<file path="src/rtl/fsab_dma_reader_if.sv">
// fsab_dma_reader_if: control, FSAB request/return and output stream signals of the DMA reader.
// FSAB field widths default to the standard bus layout unless already defined.
`ifndef FSAB_ADDR_HI
`define FSAB_ADDR_HI 30
`endif
`ifndef FSAB_DATA_HI
`define FSAB_DATA_HI 63
`endif
`ifndef FSAB_MASK_HI
`define FSAB_MASK_HI 7
`endif
`ifndef FSAB_DID_HI
`define FSAB_DID_HI 3
`endif
`ifndef FSAB_LEN_HI
`define FSAB_LEN_HI 3
`endif
`ifndef FSAB_REQ_HI
`define FSAB_REQ_HI 0
`endif
`ifndef FSAB_READ
`define FSAB_READ 0
`endif

interface fsab_dma_reader_if;
  logic                   ctl_start;
  logic [`FSAB_ADDR_HI:0] ctl_base;
  logic [15:0]            ctl_nbursts;
  logic                   ctl_stop;
  logic                   ctl_busy;

  logic                   dma__fsabo_valid;
  logic [`FSAB_REQ_HI:0]  dma__fsabo_mode;
  logic [`FSAB_DID_HI:0]  dma__fsabo_did;
  logic [`FSAB_DID_HI:0]  dma__fsabo_subdid;
  logic [`FSAB_ADDR_HI:0] dma__fsabo_addr;
  logic [`FSAB_LEN_HI:0]  dma__fsabo_len;
  logic [`FSAB_DATA_HI:0] dma__fsabo_data;
  logic [`FSAB_MASK_HI:0] dma__fsabo_mask;
  logic                   dma__fsabo_credit;

  logic                   fsabi_valid;
  logic [`FSAB_DID_HI:0]  fsabi_did;
  logic [`FSAB_DID_HI:0]  fsabi_subdid;
  logic [`FSAB_DATA_HI:0] fsabi_data;

  logic                   strm_valid;
  logic [`FSAB_DATA_HI:0] strm_data;
  logic                   strm_ready;

  modport master (
    input  ctl_start, ctl_base, ctl_nbursts, ctl_stop,
    output ctl_busy,
    output dma__fsabo_valid, dma__fsabo_mode, dma__fsabo_did, dma__fsabo_subdid,
    output dma__fsabo_addr, dma__fsabo_len, dma__fsabo_data, dma__fsabo_mask,
    input  dma__fsabo_credit,
    input  fsabi_valid, fsabi_did, fsabi_subdid, fsabi_data,
    output strm_valid, strm_data,
    input  strm_ready
  );

  modport slave (
    output ctl_start, ctl_base, ctl_nbursts, ctl_stop,
    input  ctl_busy,
    input  dma__fsabo_valid, dma__fsabo_mode, dma__fsabo_did, dma__fsabo_subdid,
    input  dma__fsabo_addr, dma__fsabo_len, dma__fsabo_data, dma__fsabo_mask,
    output dma__fsabo_credit,
    output fsabi_valid, fsabi_did, fsabi_subdid, fsabi_data,
    input  strm_valid, strm_data,
    output strm_ready
  );
endinterface

</file>
<file path="src/rtl/fsab_dma_reader.sv">
// fsab_dma_reader: read-only FSAB master fetching a linear DRAM region in bursts as a word stream.
// Define FSAB_DMA_LOOP_EN to restart from the latched base after each pass until ctl_stop.
`ifndef FSAB_ADDR_HI
`define FSAB_ADDR_HI 30
`endif
`ifndef FSAB_DATA_HI
`define FSAB_DATA_HI 63
`endif
`ifndef FSAB_MASK_HI
`define FSAB_MASK_HI 7
`endif
`ifndef FSAB_DID_HI
`define FSAB_DID_HI 3
`endif
`ifndef FSAB_LEN_HI
`define FSAB_LEN_HI 3
`endif
`ifndef FSAB_REQ_HI
`define FSAB_REQ_HI 0
`endif
`ifndef FSAB_READ
`define FSAB_READ 0
`endif

module fsab_dma_reader #(
  parameter int unsigned DMA_DID      = 3,
  parameter int unsigned BURST_LEN    = 8,
  parameter int unsigned FIFO_DEPTH   = 32,
  parameter int unsigned FSAB_CREDITS = 4
) (
  input logic               clk,
  input logic               rst,
  fsab_dma_reader_if.master bus
);

  localparam int unsigned ADDR_W = `FSAB_ADDR_HI + 1;
  localparam int unsigned DATA_W = `FSAB_DATA_HI + 1;
  localparam int unsigned DID_W  = `FSAB_DID_HI + 1;
  localparam int unsigned LEN_W  = `FSAB_LEN_HI + 1;
  localparam int unsigned REQ_W  = `FSAB_REQ_HI + 1;
  localparam int unsigned MASK_W = `FSAB_MASK_HI + 1;
  localparam int unsigned PTR_W  = $clog2(FIFO_DEPTH);
  localparam int unsigned CNT_W  = $clog2(FIFO_DEPTH) + 2;
  localparam int unsigned CRD_W  = $clog2(FSAB_CREDITS + 1);
  localparam int unsigned STRIDE = BURST_LEN * DATA_W / 8;

  typedef enum logic [1:0] {S_IDLE, S_ISSUE, S_DRAIN} state_t;

  state_t             state;
  logic [ADDR_W-1:0]  cur_addr;
  logic [15:0]        bursts_left;
  logic [15:0]        burst_idx;
  logic [CRD_W-1:0]   credits;
  logic [CNT_W-1:0]   outstanding;
  logic [CNT_W-1:0]   fifo_count;
  logic [PTR_W-1:0]   wr_ptr;
  logic [PTR_W-1:0]   rd_ptr;
  logic [DATA_W-1:0]  mem [FIFO_DEPTH];
`ifdef FSAB_DMA_LOOP_EN
  logic [ADDR_W-1:0]  base_q;
  logic [15:0]        nbursts_q;
`endif

  logic room_c, fire_c, last_c, beat_c, pop_c, start_c, unused_c;

  // Space is reserved for whole bursts at issue time, so returns can never overflow the FIFO.
  assign room_c  = (fifo_count + outstanding + CNT_W'(BURST_LEN)) <= CNT_W'(FIFO_DEPTH);
  assign fire_c  = (state == S_ISSUE) && (credits != '0) && (bursts_left != '0) && room_c && !bus.ctl_stop;
  assign last_c  = fire_c && (bursts_left == 16'd1);
  assign beat_c  = bus.fsabi_valid && (bus.fsabi_did == DID_W'(DMA_DID)) && (state != S_IDLE);
  assign pop_c   = (fifo_count != '0) && (!bus.strm_valid || bus.strm_ready);
  assign start_c = (state == S_IDLE) && bus.ctl_start && !bus.ctl_busy && (bus.ctl_nbursts != 16'd0);
  assign unused_c = ^bus.fsabi_subdid;

  assign bus.dma__fsabo_mode = REQ_W'(`FSAB_READ);
  assign bus.dma__fsabo_did  = DID_W'(DMA_DID);
  assign bus.dma__fsabo_len  = LEN_W'(BURST_LEN);
  assign bus.dma__fsabo_data = '0;
  assign bus.dma__fsabo_mask = MASK_W'(0);

  // Return buffer storage; no reset needed, validity is tracked by fifo_count.
  always_ff @(posedge clk) begin
    if (beat_c) mem[wr_ptr] <= bus.fsabi_data;
  end

  always_ff @(posedge clk or posedge rst) begin
    if (rst) begin
      state                 <= S_IDLE;
      cur_addr              <= '0;
      bursts_left           <= '0;
      burst_idx             <= '0;
      credits               <= CRD_W'(FSAB_CREDITS);
      outstanding           <= '0;
      fifo_count            <= '0;
      wr_ptr                <= '0;
      rd_ptr                <= '0;
      bus.ctl_busy          <= 1'b0;
      bus.dma__fsabo_valid  <= 1'b0;
      bus.dma__fsabo_subdid <= '0;
      bus.dma__fsabo_addr   <= '0;
      bus.strm_valid        <= 1'b0;
      bus.strm_data         <= '0;
`ifdef FSAB_DMA_LOOP_EN
      base_q                <= '0;
      nbursts_q             <= '0;
`endif
    end else begin
      bus.dma__fsabo_valid <= fire_c;
      bus.ctl_busy         <= start_c || (state != S_IDLE);

      if (fire_c) begin
        bus.dma__fsabo_addr   <= cur_addr;
        bus.dma__fsabo_subdid <= burst_idx[DID_W-1:0];
        cur_addr              <= cur_addr + ADDR_W'(STRIDE);
        bursts_left           <= bursts_left - 16'd1;
        burst_idx             <= burst_idx + 16'd1;
      end

      // A credit return coinciding with a request leaves the count unchanged.
      case ({fire_c, bus.dma__fsabo_credit})
        2'b10:   credits <= credits - CRD_W'(1);
        2'b01:   if (credits != CRD_W'(FSAB_CREDITS)) credits <= credits + CRD_W'(1);
        default: ;
      endcase

      outstanding <= outstanding + (fire_c ? CNT_W'(BURST_LEN) : CNT_W'(0))
                                 - (beat_c ? CNT_W'(1) : CNT_W'(0));
      fifo_count  <= fifo_count + CNT_W'(beat_c) - CNT_W'(pop_c);
      if (beat_c) wr_ptr <= wr_ptr + PTR_W'(1);

      // Registered output stage: refill whenever empty or being consumed.
      if (pop_c) begin
        bus.strm_data  <= mem[rd_ptr];
        bus.strm_valid <= 1'b1;
        rd_ptr         <= rd_ptr + PTR_W'(1);
      end else if (bus.strm_ready) begin
        bus.strm_valid <= 1'b0;
      end

      case (state)
        S_IDLE: begin
          if (start_c) begin
            cur_addr    <= bus.ctl_base;
            bursts_left <= bus.ctl_nbursts;
            burst_idx   <= '0;
`ifdef FSAB_DMA_LOOP_EN
            base_q      <= bus.ctl_base;
            nbursts_q   <= bus.ctl_nbursts;
`endif
            state       <= S_ISSUE;
          end
        end
        S_ISSUE: begin
          if (bus.ctl_stop) begin
            state <= S_DRAIN;
          end else if (last_c) begin
`ifdef FSAB_DMA_LOOP_EN
            cur_addr    <= base_q;
            bursts_left <= nbursts_q;
`else
            state       <= S_DRAIN;
`endif
          end else if (bursts_left == 16'd0) begin
            state <= S_DRAIN;
          end
        end
        S_DRAIN: begin
          if ((outstanding == '0) && (fifo_count == '0) && !bus.strm_valid) state <= S_IDLE;
        end
        default: state <= S_IDLE;
      endcase
    end
  end

endmodule

</file>
<file path="src/flat_wrapper.sv">
// flat-port wrapper written by rule: the top's interface ports become plain ports
module fsab_dma_reader_flat 
#(
  parameter int unsigned DMA_DID      = 3,
  parameter int unsigned BURST_LEN    = 8,
  parameter int unsigned FIFO_DEPTH   = 32,
  parameter int unsigned FSAB_CREDITS = 4
)
  (clk, rst, bus_ctl_start, bus_ctl_base, bus_ctl_nbursts, bus_ctl_stop, bus_ctl_busy, bus_dma__fsabo_valid, bus_dma__fsabo_mode, bus_dma__fsabo_did, bus_dma__fsabo_subdid, bus_dma__fsabo_addr, bus_dma__fsabo_len, bus_dma__fsabo_data, bus_dma__fsabo_mask, bus_dma__fsabo_credit, bus_fsabi_valid, bus_fsabi_did, bus_fsabi_subdid, bus_fsabi_data, bus_strm_valid, bus_strm_data, bus_strm_ready);
  fsab_dma_reader_if bus_i ();
  input logic clk;
  input logic rst;
  input wire logic [$bits(bus_i.ctl_start)-1:0] bus_ctl_start;
  input wire logic [$bits(bus_i.ctl_base)-1:0] bus_ctl_base;
  input wire logic [$bits(bus_i.ctl_nbursts)-1:0] bus_ctl_nbursts;
  input wire logic [$bits(bus_i.ctl_stop)-1:0] bus_ctl_stop;
  output wire logic [$bits(bus_i.ctl_busy)-1:0] bus_ctl_busy;
  output wire logic [$bits(bus_i.dma__fsabo_valid)-1:0] bus_dma__fsabo_valid;
  output wire logic [$bits(bus_i.dma__fsabo_mode)-1:0] bus_dma__fsabo_mode;
  output wire logic [$bits(bus_i.dma__fsabo_did)-1:0] bus_dma__fsabo_did;
  output wire logic [$bits(bus_i.dma__fsabo_subdid)-1:0] bus_dma__fsabo_subdid;
  output wire logic [$bits(bus_i.dma__fsabo_addr)-1:0] bus_dma__fsabo_addr;
  output wire logic [$bits(bus_i.dma__fsabo_len)-1:0] bus_dma__fsabo_len;
  output wire logic [$bits(bus_i.dma__fsabo_data)-1:0] bus_dma__fsabo_data;
  output wire logic [$bits(bus_i.dma__fsabo_mask)-1:0] bus_dma__fsabo_mask;
  input wire logic [$bits(bus_i.dma__fsabo_credit)-1:0] bus_dma__fsabo_credit;
  input wire logic [$bits(bus_i.fsabi_valid)-1:0] bus_fsabi_valid;
  input wire logic [$bits(bus_i.fsabi_did)-1:0] bus_fsabi_did;
  input wire logic [$bits(bus_i.fsabi_subdid)-1:0] bus_fsabi_subdid;
  input wire logic [$bits(bus_i.fsabi_data)-1:0] bus_fsabi_data;
  output wire logic [$bits(bus_i.strm_valid)-1:0] bus_strm_valid;
  output wire logic [$bits(bus_i.strm_data)-1:0] bus_strm_data;
  input wire logic [$bits(bus_i.strm_ready)-1:0] bus_strm_ready;
  assign bus_i.ctl_start = bus_ctl_start;
  assign bus_i.ctl_base = bus_ctl_base;
  assign bus_i.ctl_nbursts = bus_ctl_nbursts;
  assign bus_i.ctl_stop = bus_ctl_stop;
  assign bus_ctl_busy = bus_i.ctl_busy;
  assign bus_dma__fsabo_valid = bus_i.dma__fsabo_valid;
  assign bus_dma__fsabo_mode = bus_i.dma__fsabo_mode;
  assign bus_dma__fsabo_did = bus_i.dma__fsabo_did;
  assign bus_dma__fsabo_subdid = bus_i.dma__fsabo_subdid;
  assign bus_dma__fsabo_addr = bus_i.dma__fsabo_addr;
  assign bus_dma__fsabo_len = bus_i.dma__fsabo_len;
  assign bus_dma__fsabo_data = bus_i.dma__fsabo_data;
  assign bus_dma__fsabo_mask = bus_i.dma__fsabo_mask;
  assign bus_i.dma__fsabo_credit = bus_dma__fsabo_credit;
  assign bus_i.fsabi_valid = bus_fsabi_valid;
  assign bus_i.fsabi_did = bus_fsabi_did;
  assign bus_i.fsabi_subdid = bus_fsabi_subdid;
  assign bus_i.fsabi_data = bus_fsabi_data;
  assign bus_strm_valid = bus_i.strm_valid;
  assign bus_strm_data = bus_i.strm_data;
  assign bus_i.strm_ready = bus_strm_ready;
  fsab_dma_reader #(.DMA_DID(DMA_DID), .BURST_LEN(BURST_LEN), .FIFO_DEPTH(FIFO_DEPTH), .FSAB_CREDITS(FSAB_CREDITS)) u_core (.clk(clk), .rst(rst), .bus(bus_i));
endmodule
</file>
<file path="config.mk">
export PLATFORM = asap7
export DESIGN_NAME = fsab_dma_reader_flat
export DESIGN_NICKNAME = d
export VERILOG_FILES = /design/src/rtl/fsab_dma_reader_if.sv /design/src/rtl/fsab_dma_reader.sv /design/src/flat_wrapper.sv
export SDC_FILE = /design/constraint.sdc
export NUM_CORES = 2
export LEC_CHECK = 0
export ABC_AREA = 1
export BUFFER_PORTS_ARGS = -buffer_cell BUFx2_ASAP7_75t_R
export CAP_MARGIN = 20
export CORE_ASPECT_RATIO = 1.75
export CORE_MARGIN = 1
export CORE_UTILIZATION = 45
export CORNER = BC
export DETAILED_ROUTE_END_ITERATION = 10
export PLACE_DENSITY = 0.71
export SLEW_MARGIN = 10
export SYNTH_ARGS = -nofsm -noshare
export SYNTH_HDL_FRONTEND = slang
export SYNTH_SLANG_ARGS = --single-unit
</file>
<file path="constraint.sdc">
# times in ps, capacitances in fF
create_clock -name clk -period 632 [get_ports clk]
set_input_delay 31.6 -clock clk [delete_from_list [all_inputs] [get_ports clk]]
set_output_delay 31.6 -clock clk [all_outputs]
set_load 0.5 [all_outputs]
</file>
# Word level (Yosys, flattened, before mapping)
# Memories as Yosys holds them, arrays and structs flattened. A register that Yosys moved wholly into a read port is not among the register bits.
# Index checks and enable logic that the tools add are counted.
[op_classes] addsub=13 n_lt_le_gt_ge=1 eq_ne=11 n_mux=23 reduce_logical=31
[ops] op="two-way mux 16 bit" n=6
[ops] op="two-way mux 31 bit" n=3
[ops] op="nonzero test 16 bit" n=2
[ops] op="adder 31 x 7 -> 31 bit, second input constant" n=1
[ops] op="adder 16 x 1 -> 16 bit, second input constant" n=1
[ops] op="equality test 16 x 1 -> 1 bit, second input constant" n=1
[ops] op="zero test 16 bit" n=1
[ops] op="subtractor 16 x 1 -> 16 bit, second input constant" n=1
[ops] op="adder 7 bit" n=2
[ops] op="zero test 7 bit" n=2
[ops] op="logical AND 1 bit" n=13
[ops] op="adder 5 x 1 -> 5 bit, second input constant" n=2
[ops] op="two-way mux 2 bit" n=5
[ops] op="adder 7 x 1 -> 7 bit" n=1
[ops] op="adder 7 x 4 -> 7 bit, second input constant" n=1
[ops] op="<= comparator 7 x 6 -> 1 bit, second input constant" n=1
[ops] op="nonzero test 7 bit" n=1
[ops] op="subtractor 7 x 1 -> 7 bit" n=1
[ops] op="subtractor 7 bit" n=1
[ops] op="inequality test 2 x 1 -> 1 bit, second input constant" n=3
[ops] op="one-hot mux 2 bit (3 select lines)" n=1
[ops] op="one-hot mux 3 bit (2 select lines)" n=1
[ops] op="nonzero test 2 bit" n=3
[ops] op="two-way mux 1 bit" n=5
[ops] op="15 further kinds" n=20
[totals] ff_bits=130 mem_bits_rw=2048 memories=1
[mem_list] name="u_core.mem" words=32 width=64 rd=1 rd_ports_with_merged_regs=1 write_ports=1 line="fsab_dma_reader.sv:58" source="logic [DATA_W-1:0] mem [FIFO_DEPTH];"

# Depth between registers and ports, before layout
[depth] depth_word=9 mapped_depth=15

# Worst setup path after synthesis
# OpenSTA, ideal clock, no wires.
[synth_path] kind="flip-flop to flip-flop" from="register u_core.fifo_count[3]" to="register u_core.fifo_count[6]" setup_time_ps=14.7 arrival_ps=303.9 setup_slack_ps=313.5 stages_incl_launch_ff=15 period_less_slack_ps=318.5 cell_sequence="DFFASRHQNx1 -> BUFx4f -> AND2x2 -> AND4x1 -> AND3x1 -> NOR2x1 -> NAND2x1 -> OA21x2 -> NOR2x1 -> FAx1 -> NOR2x1 -> AND3x1 -> OAI21x1 -> OA21x2 -> XNOR2x2"
[synth_between] elab_chain_cells=3 elab_cells_between_ends=4 classes_between="add/sub: 2; reduce/logical: 2"
[synth_lines] item="start, declared" line="fsab_dma_reader.sv:55" source="logic [CNT_W-1:0] fifo_count;"
[synth_lines] item="start signal, assigned" line="fsab_dma_reader.sv:128" source="fifo_count <= fifo_count + CNT_W'(beat_c) - CNT_W'(pop_c);"
[synth_lines] item="branches (longest 2 deep; another with adder 7 x 1 -> 7 bit)"
[synth_lines] item="subtractor 7 x 1 -> 7 bit (*)" line="fsab_dma_reader.sv:128"
# Every way passes the cells marked *.
# A chain may end at the register's enable or synchronous reset.

# Worst setup path after layout
[layout_path] from="register u_core.state[1]" to="memory u_core.mem[28][8] (netlist name)"
[layout_between] elab_chain_cells=4
[layout_lines] item="start, declared" line="fsab_dma_reader.sv:49" source="state_t state;"
[layout_lines] item="start signal, assigned" line="fsab_dma_reader.sv:88" source="state <= S_IDLE;"
[layout_lines] item="start signal, assigned" line="fsab_dma_reader.sv:150" source="state <= S_ISSUE;"
[layout_lines] item="start signal, assigned" line="fsab_dma_reader.sv:155" source="state <= S_DRAIN;"
[layout_lines] item="nonzero test 2 bit" line="fsab_dma_reader.sv:70" source="assign beat_c = bus.fsabi_valid && (bus.fsabi_did == DID_W'(DMA_DID)) && (state != S_IDLE);"
[layout_lines] item="logical AND 1 bit" line="fsab_dma_reader.sv:70"
[layout_lines] item="two-way mux 1 bit" line="fsab_dma_reader.sv:83" source="if (beat_c) mem[wr_ptr] <= bus.fsabi_data;"
[layout_lines] item="two-way mux 1 bit (not written as such)" line="fsab_dma_reader.sv:83"
[layout_lines] item="end, declared" line="fsab_dma_reader.sv:58"
# Every way passes these cells.

==> flow_metrics.env <==
export IMPL_area_delta_synth_final_pct=6.72
export IMPL_grt_first_pass_wirelength_um=56900
export IMPL_synthXorXnorAreaFrac_pct=0.706
export IMPL_syn_area_per_cell_um2=0.134
export IMPL_floorplan_die_area_mm2=0.00354
export IMPL_rows=280
export IMPL_run_status="complete, no violations"
export IMPL_h_tree_depth=3
export IMPL_skew_ps=16.5
export IMPL_number_of_maximum_capacitance_violations=0
export IMPL_first_global_vias=94200
export IMPL_fin_crit_ps=493
export IMPL_pin_count=309
export IMPL_critical_path_n_buffers_inverters=2
export IMPL_groute_layer_m4_usage_pct=1.94
export IMPL_floorplan_die_height_um=77.9
export IMPL_floorplan_initialDensity_pct=45.3
export IMPL_routed_wl_m4_um=4130
export IMPL_gr_usage_m3_pct=29.9
export IMPL_clock_tree_from_tritoncts="built"
export IMPL_dominant_combinational_cell_family_by_area_after_synthesis="compound AO/OA/AOI/OAI gates"
export IMPL_postSynthCellCount=11100
export IMPL_final_cycle_utilization_of_the_critical_path_pct=78.0
export IMPL_place_congestion=0.585
export IMPL_ys_ff_latch=2230
export IMPL_grt_total_usage_pct=12.9
export IMPL_clk_insertion_delay_late_ps=96
export IMPL_drc_errors=0
export IMPL_rrSetupSlack_ps=139
export IMPL_worstPathRequired_ps=712
export IMPL_detail_route_vias_per_cell=8.58
export IMPL_leakage_nw=1020
export IMPL_synthesized_area_fraction_occupied_by_ao_oa_aoi_and_oai_cells_pct=30.9
export IMPL_net_count_final=11600
export IMPL_number_of_cts_inserted_buffers=102
export IMPL_wirelength_m2_um=12700
export IMPL_clk_sink_count=2230
export IMPL_slew_violations=0
export IMPL_criticalPathCategory="flip-flop to flip-flop"
export IMPL_postLayoutSetupSlackWorst_ps=139
export IMPL_synth_async_reset_ratio_pct=8.16
export IMPL_grt_util_m2_pct=27.3
export IMPL_dp_worst_setup_slack_ps=165
export IMPL_critical_path_cell_chain="AND2x2 > OR3x1 > BUFx2 > NOR2x1 > AND4x1 > NAND2x2 > BUFx6f > NAND2x1 > OA21x2"
export IMPL_fp_dieW_um=45.4
export IMPL_yosysWarningCount=1
export IMPL_grt_max_degree=110
export IMPL_power_ir_vdd_worst_uv=7630
export IMPL_dr_wl_m3_um=21300
export IMPL_clk_path_buf_depth=3
export IMPL_worst_slew_margin_rel_pct=14.1
export IMPL_route_detailed_wl_per_inst_um=3.23
export IMPL_critPathSlowestCell="AND4x1_ASAP7_75t_R"
export IMPL_final_hold_violation_count=0
export IMPL_synthDominantAreaCellType="DFFHQNx1_ASAP7_75t_R"
export IMPL_grt_most_used_layer="M3"
export IMPL_cts_clk_slew_worst_paths_ps=19
export IMPL_unrepaired_setup_endpoints_after_global_routing="false"
export IMPL_setup_tns_final_ps=0
export IMPL_synth_cell_area_mm2=0.00148
export IMPL_design_core_area_mm2=0.00327
export IMPL_dr_total_vias=105000
export IMPL_final_setup_viol_count=0
export IMPL_cts_root_buf="BUFx16f_ASAP7_75t_R"
export IMPL_port_buffer_count=223
export IMPL_cpLargestDelayFamily="simple AND/OR/NAND/NOR gates"
export IMPL_critPathMaxStageDelay_ps=106
export IMPL_detailed_router_iteration_count_before_antenna_repair=4
export IMPL_post_route_cells_drive_above_1_share_pct=33.1
export IMPL_drtAntennaViolNets=0
export IMPL_critical_path_startpoint_type="flip-flop"
export IMPL_tightestPinTransition_ps=275
export IMPL_synth_seq_area_share_pct=45.0
export IMPL_n_antenna_cell=0
export IMPL_yosys_top_cells_area="DFFHQNx1_ASAP7_75t_R (40%), OA21x2_ASAP7_75t_R (15%), NAND2x1_ASAP7_75t_R (11%)"
export IMPL_synth_top_area_share_pct=40.3
export IMPL_globalRoute_totalOverflow=0
export IMPL_class_of_the_tightest_hold_or_removal_check="input pin to flip-flop"
export IMPL_fmax_mhz=2030
export IMPL_synth_simple_area_share_pct=16.2
export IMPL_pwr_density_cell_mw_per_mm2=11800
export IMPL_synthDistinctLibCells=46
export IMPL_cp_max_fo=35
export IMPL_timing_critical_path_arrival_ps=573
export IMPL_postSynth_topFlopCell="DFFHQNx1_ASAP7_75t_R"
export IMPL_worstSetupEndpointType="flip-flop"
export IMPL_hpwl_after_dpl_um=22500
export IMPL_synthAdderAreaFrac_pct=0.0275
export IMPL_finalWirelength_um=39400
export IMPL_drt_initial_drc_count=2222
[synthesized netlist by cell type, types with 69 or more instances]
master                      n
DFFASRHQNx1_ASAP7_75t_R   182
OA221x2_ASAP7_75t_R        69
AOI21x1_ASAP7_75t_R       194
AO221x1_ASAP7_75t_R       131
AO21x1_ASAP7_75t_R       1461
NAND2x1_ASAP7_75t_R      1813
DFFHQNx1_ASAP7_75t_R     2048
OR4x1_ASAP7_75t_R          77
BUFx2_ASAP7_75t_R        1119
OA21x2_ASAP7_75t_R       2119
OA211x2_ASAP7_75t_R       102
OAI21x1_ASAP7_75t_R       104
INVx1_ASAP7_75t_R         543
NOR2x1_ASAP7_75t_R        596
AND3x1_ASAP7_75t_R         99
[layout make-up]
type,count,area (µm²)
Tie cell,263,11.5
Inverter,545,24.1
Sequential cell,2230,666
Multi-Input combinational cell,7155,710
Tap cell,701,20.4
Clock inverter,14,2.76
Fill cell,14900,1690
Timing Repair Buffer,1126,90.6
Clock buffer,175,55.7
[logic make-up (layout without fill, tap and decap cells)]
logic type / Yosys count / count (layout)
AO/OA/AOI/OAI: 4382 / 4382
AND/OR/NAND/NOR: 2706 / 2706
flip-flops: 2230 / 2230
buffers and inverters: 1682 / 1860
XOR/XNOR: 65 / 65
adder cells (fa/ha/maj): 2 / 2
other: 2 / 263
[per-stage QoR]
| step | util [%] | area [µm²] | hold WS (ps) | std cells | power [mW] |
|---|---|---|---|---|---|
| 6_report | 48.3 | 1580 | 19.6 | 12200 | 18.7 |
| 5_1_grt | 48.3 | 1580 | 8.63 | 12200 | 19.0 |
| 4_1_cts | 48.3 | 1580 | 0.111 | 12200 | 18.6 |
| 3_5_place_dp | 45.0 | 1470 | 38.9 | 11300 | 14.0 |
| 3_3_place_gp | 45.0 | 1470 | 39.1 | 11300 | 14.0 |
| 2_1_floorplan | - | 1490 | 32.9 | 11300 | 12.9 |
[layout by cell type (no fill, tap or decap), types with 65 or more instances in the layout]
master	count
AOI21x1_ASAP7_75t_R	194
BUFx2_ASAP7_75t_R	927
BUFx6f_ASAP7_75t_R	86
AO21x1_ASAP7_75t_R	1461
DFFASRHQNx1_ASAP7_75t_R	182
BUFx24_ASAP7_75t_R	104
NOR2x1_ASAP7_75t_R	593
AND3x1_ASAP7_75t_R	99
NAND2x1_ASAP7_75t_R	1782
DFFHQNx1_ASAP7_75t_R	2048
OA211x2_ASAP7_75t_R	102
BUFx3_ASAP7_75t_R	134
TIELOx1_ASAP7_75t_R	78
OR4x1_ASAP7_75t_R	77
OAI21x1_ASAP7_75t_R	104
TIEHIx1_ASAP7_75t_R	185
OA221x2_ASAP7_75t_R	69
OAI22x1_ASAP7_75t_R	65
INVx1_ASAP7_75t_R	535
AO221x1_ASAP7_75t_R	131
OA21x2_ASAP7_75t_R	2119
[routing by layer]
layer  vias to the layer above  share of wire [%]
M7                           -              0.074
M6                           7              0.030
M5                          15                3.1
M4                         588                 10
M3                        7112                 54
M2                       59600                 32
M1                       37500                  -
[sequential cells by signal (all words and copies together) (netlist names), 7 cells and up]
signal and cells:
u_core.mem 2048, u_core.bus.dma__fsabo_addr 31, u_core.cur_addr 31, u_core.fifo_count 7
u_core.bus.strm_data 64, u_core.outstanding 7, u_core.bursts_left 16
[worst min-delay path, cell delays in order]
cell                delay (ps)
BUFx2_ASAP7_75t_R           11
BUFx2_ASAP7_75t_R           12
BUFx2_ASAP7_75t_R           12
BUFx2_ASAP7_75t_R           14
BUFx2_ASAP7_75t_R           18
AO21x1_ASAP7_75t_R          18
[power by group]
part           switching, mW  internal (mW)
registers              0.375           5.92
clock network           1.88           2.62
logic                   4.10           3.76
total                   6.36           12.3
[worst paths after layout]
kind	start	depth (start not counted)	to
min in group asynchronous	rst	8	u_core.bursts_left[2]
setup reg to reg	u_core.state[1]	9	u_core.mem[28][8]
max in group asynchronous	rst	8	u_core.cur_addr[17]
setup / recovery	u_core.state[1]	9	u_core.mem[28][8]
hold reg to reg	u_core.bus.strm_data[23]	1	u_core.bus.strm_data[23]
hold / removal	bus_fsabi_data[24]	6	u_core.mem[15][24]
[what timing repair did]
item                                     CTS  global route
setup buffers                              0             0
hold endpoints to repair                2045             0
hold buffers                             682             0
endpoints found under the setup margin     0             0
gates resized for setup                    0             0
Note: power is estimated with default switching activity, not from simulation.
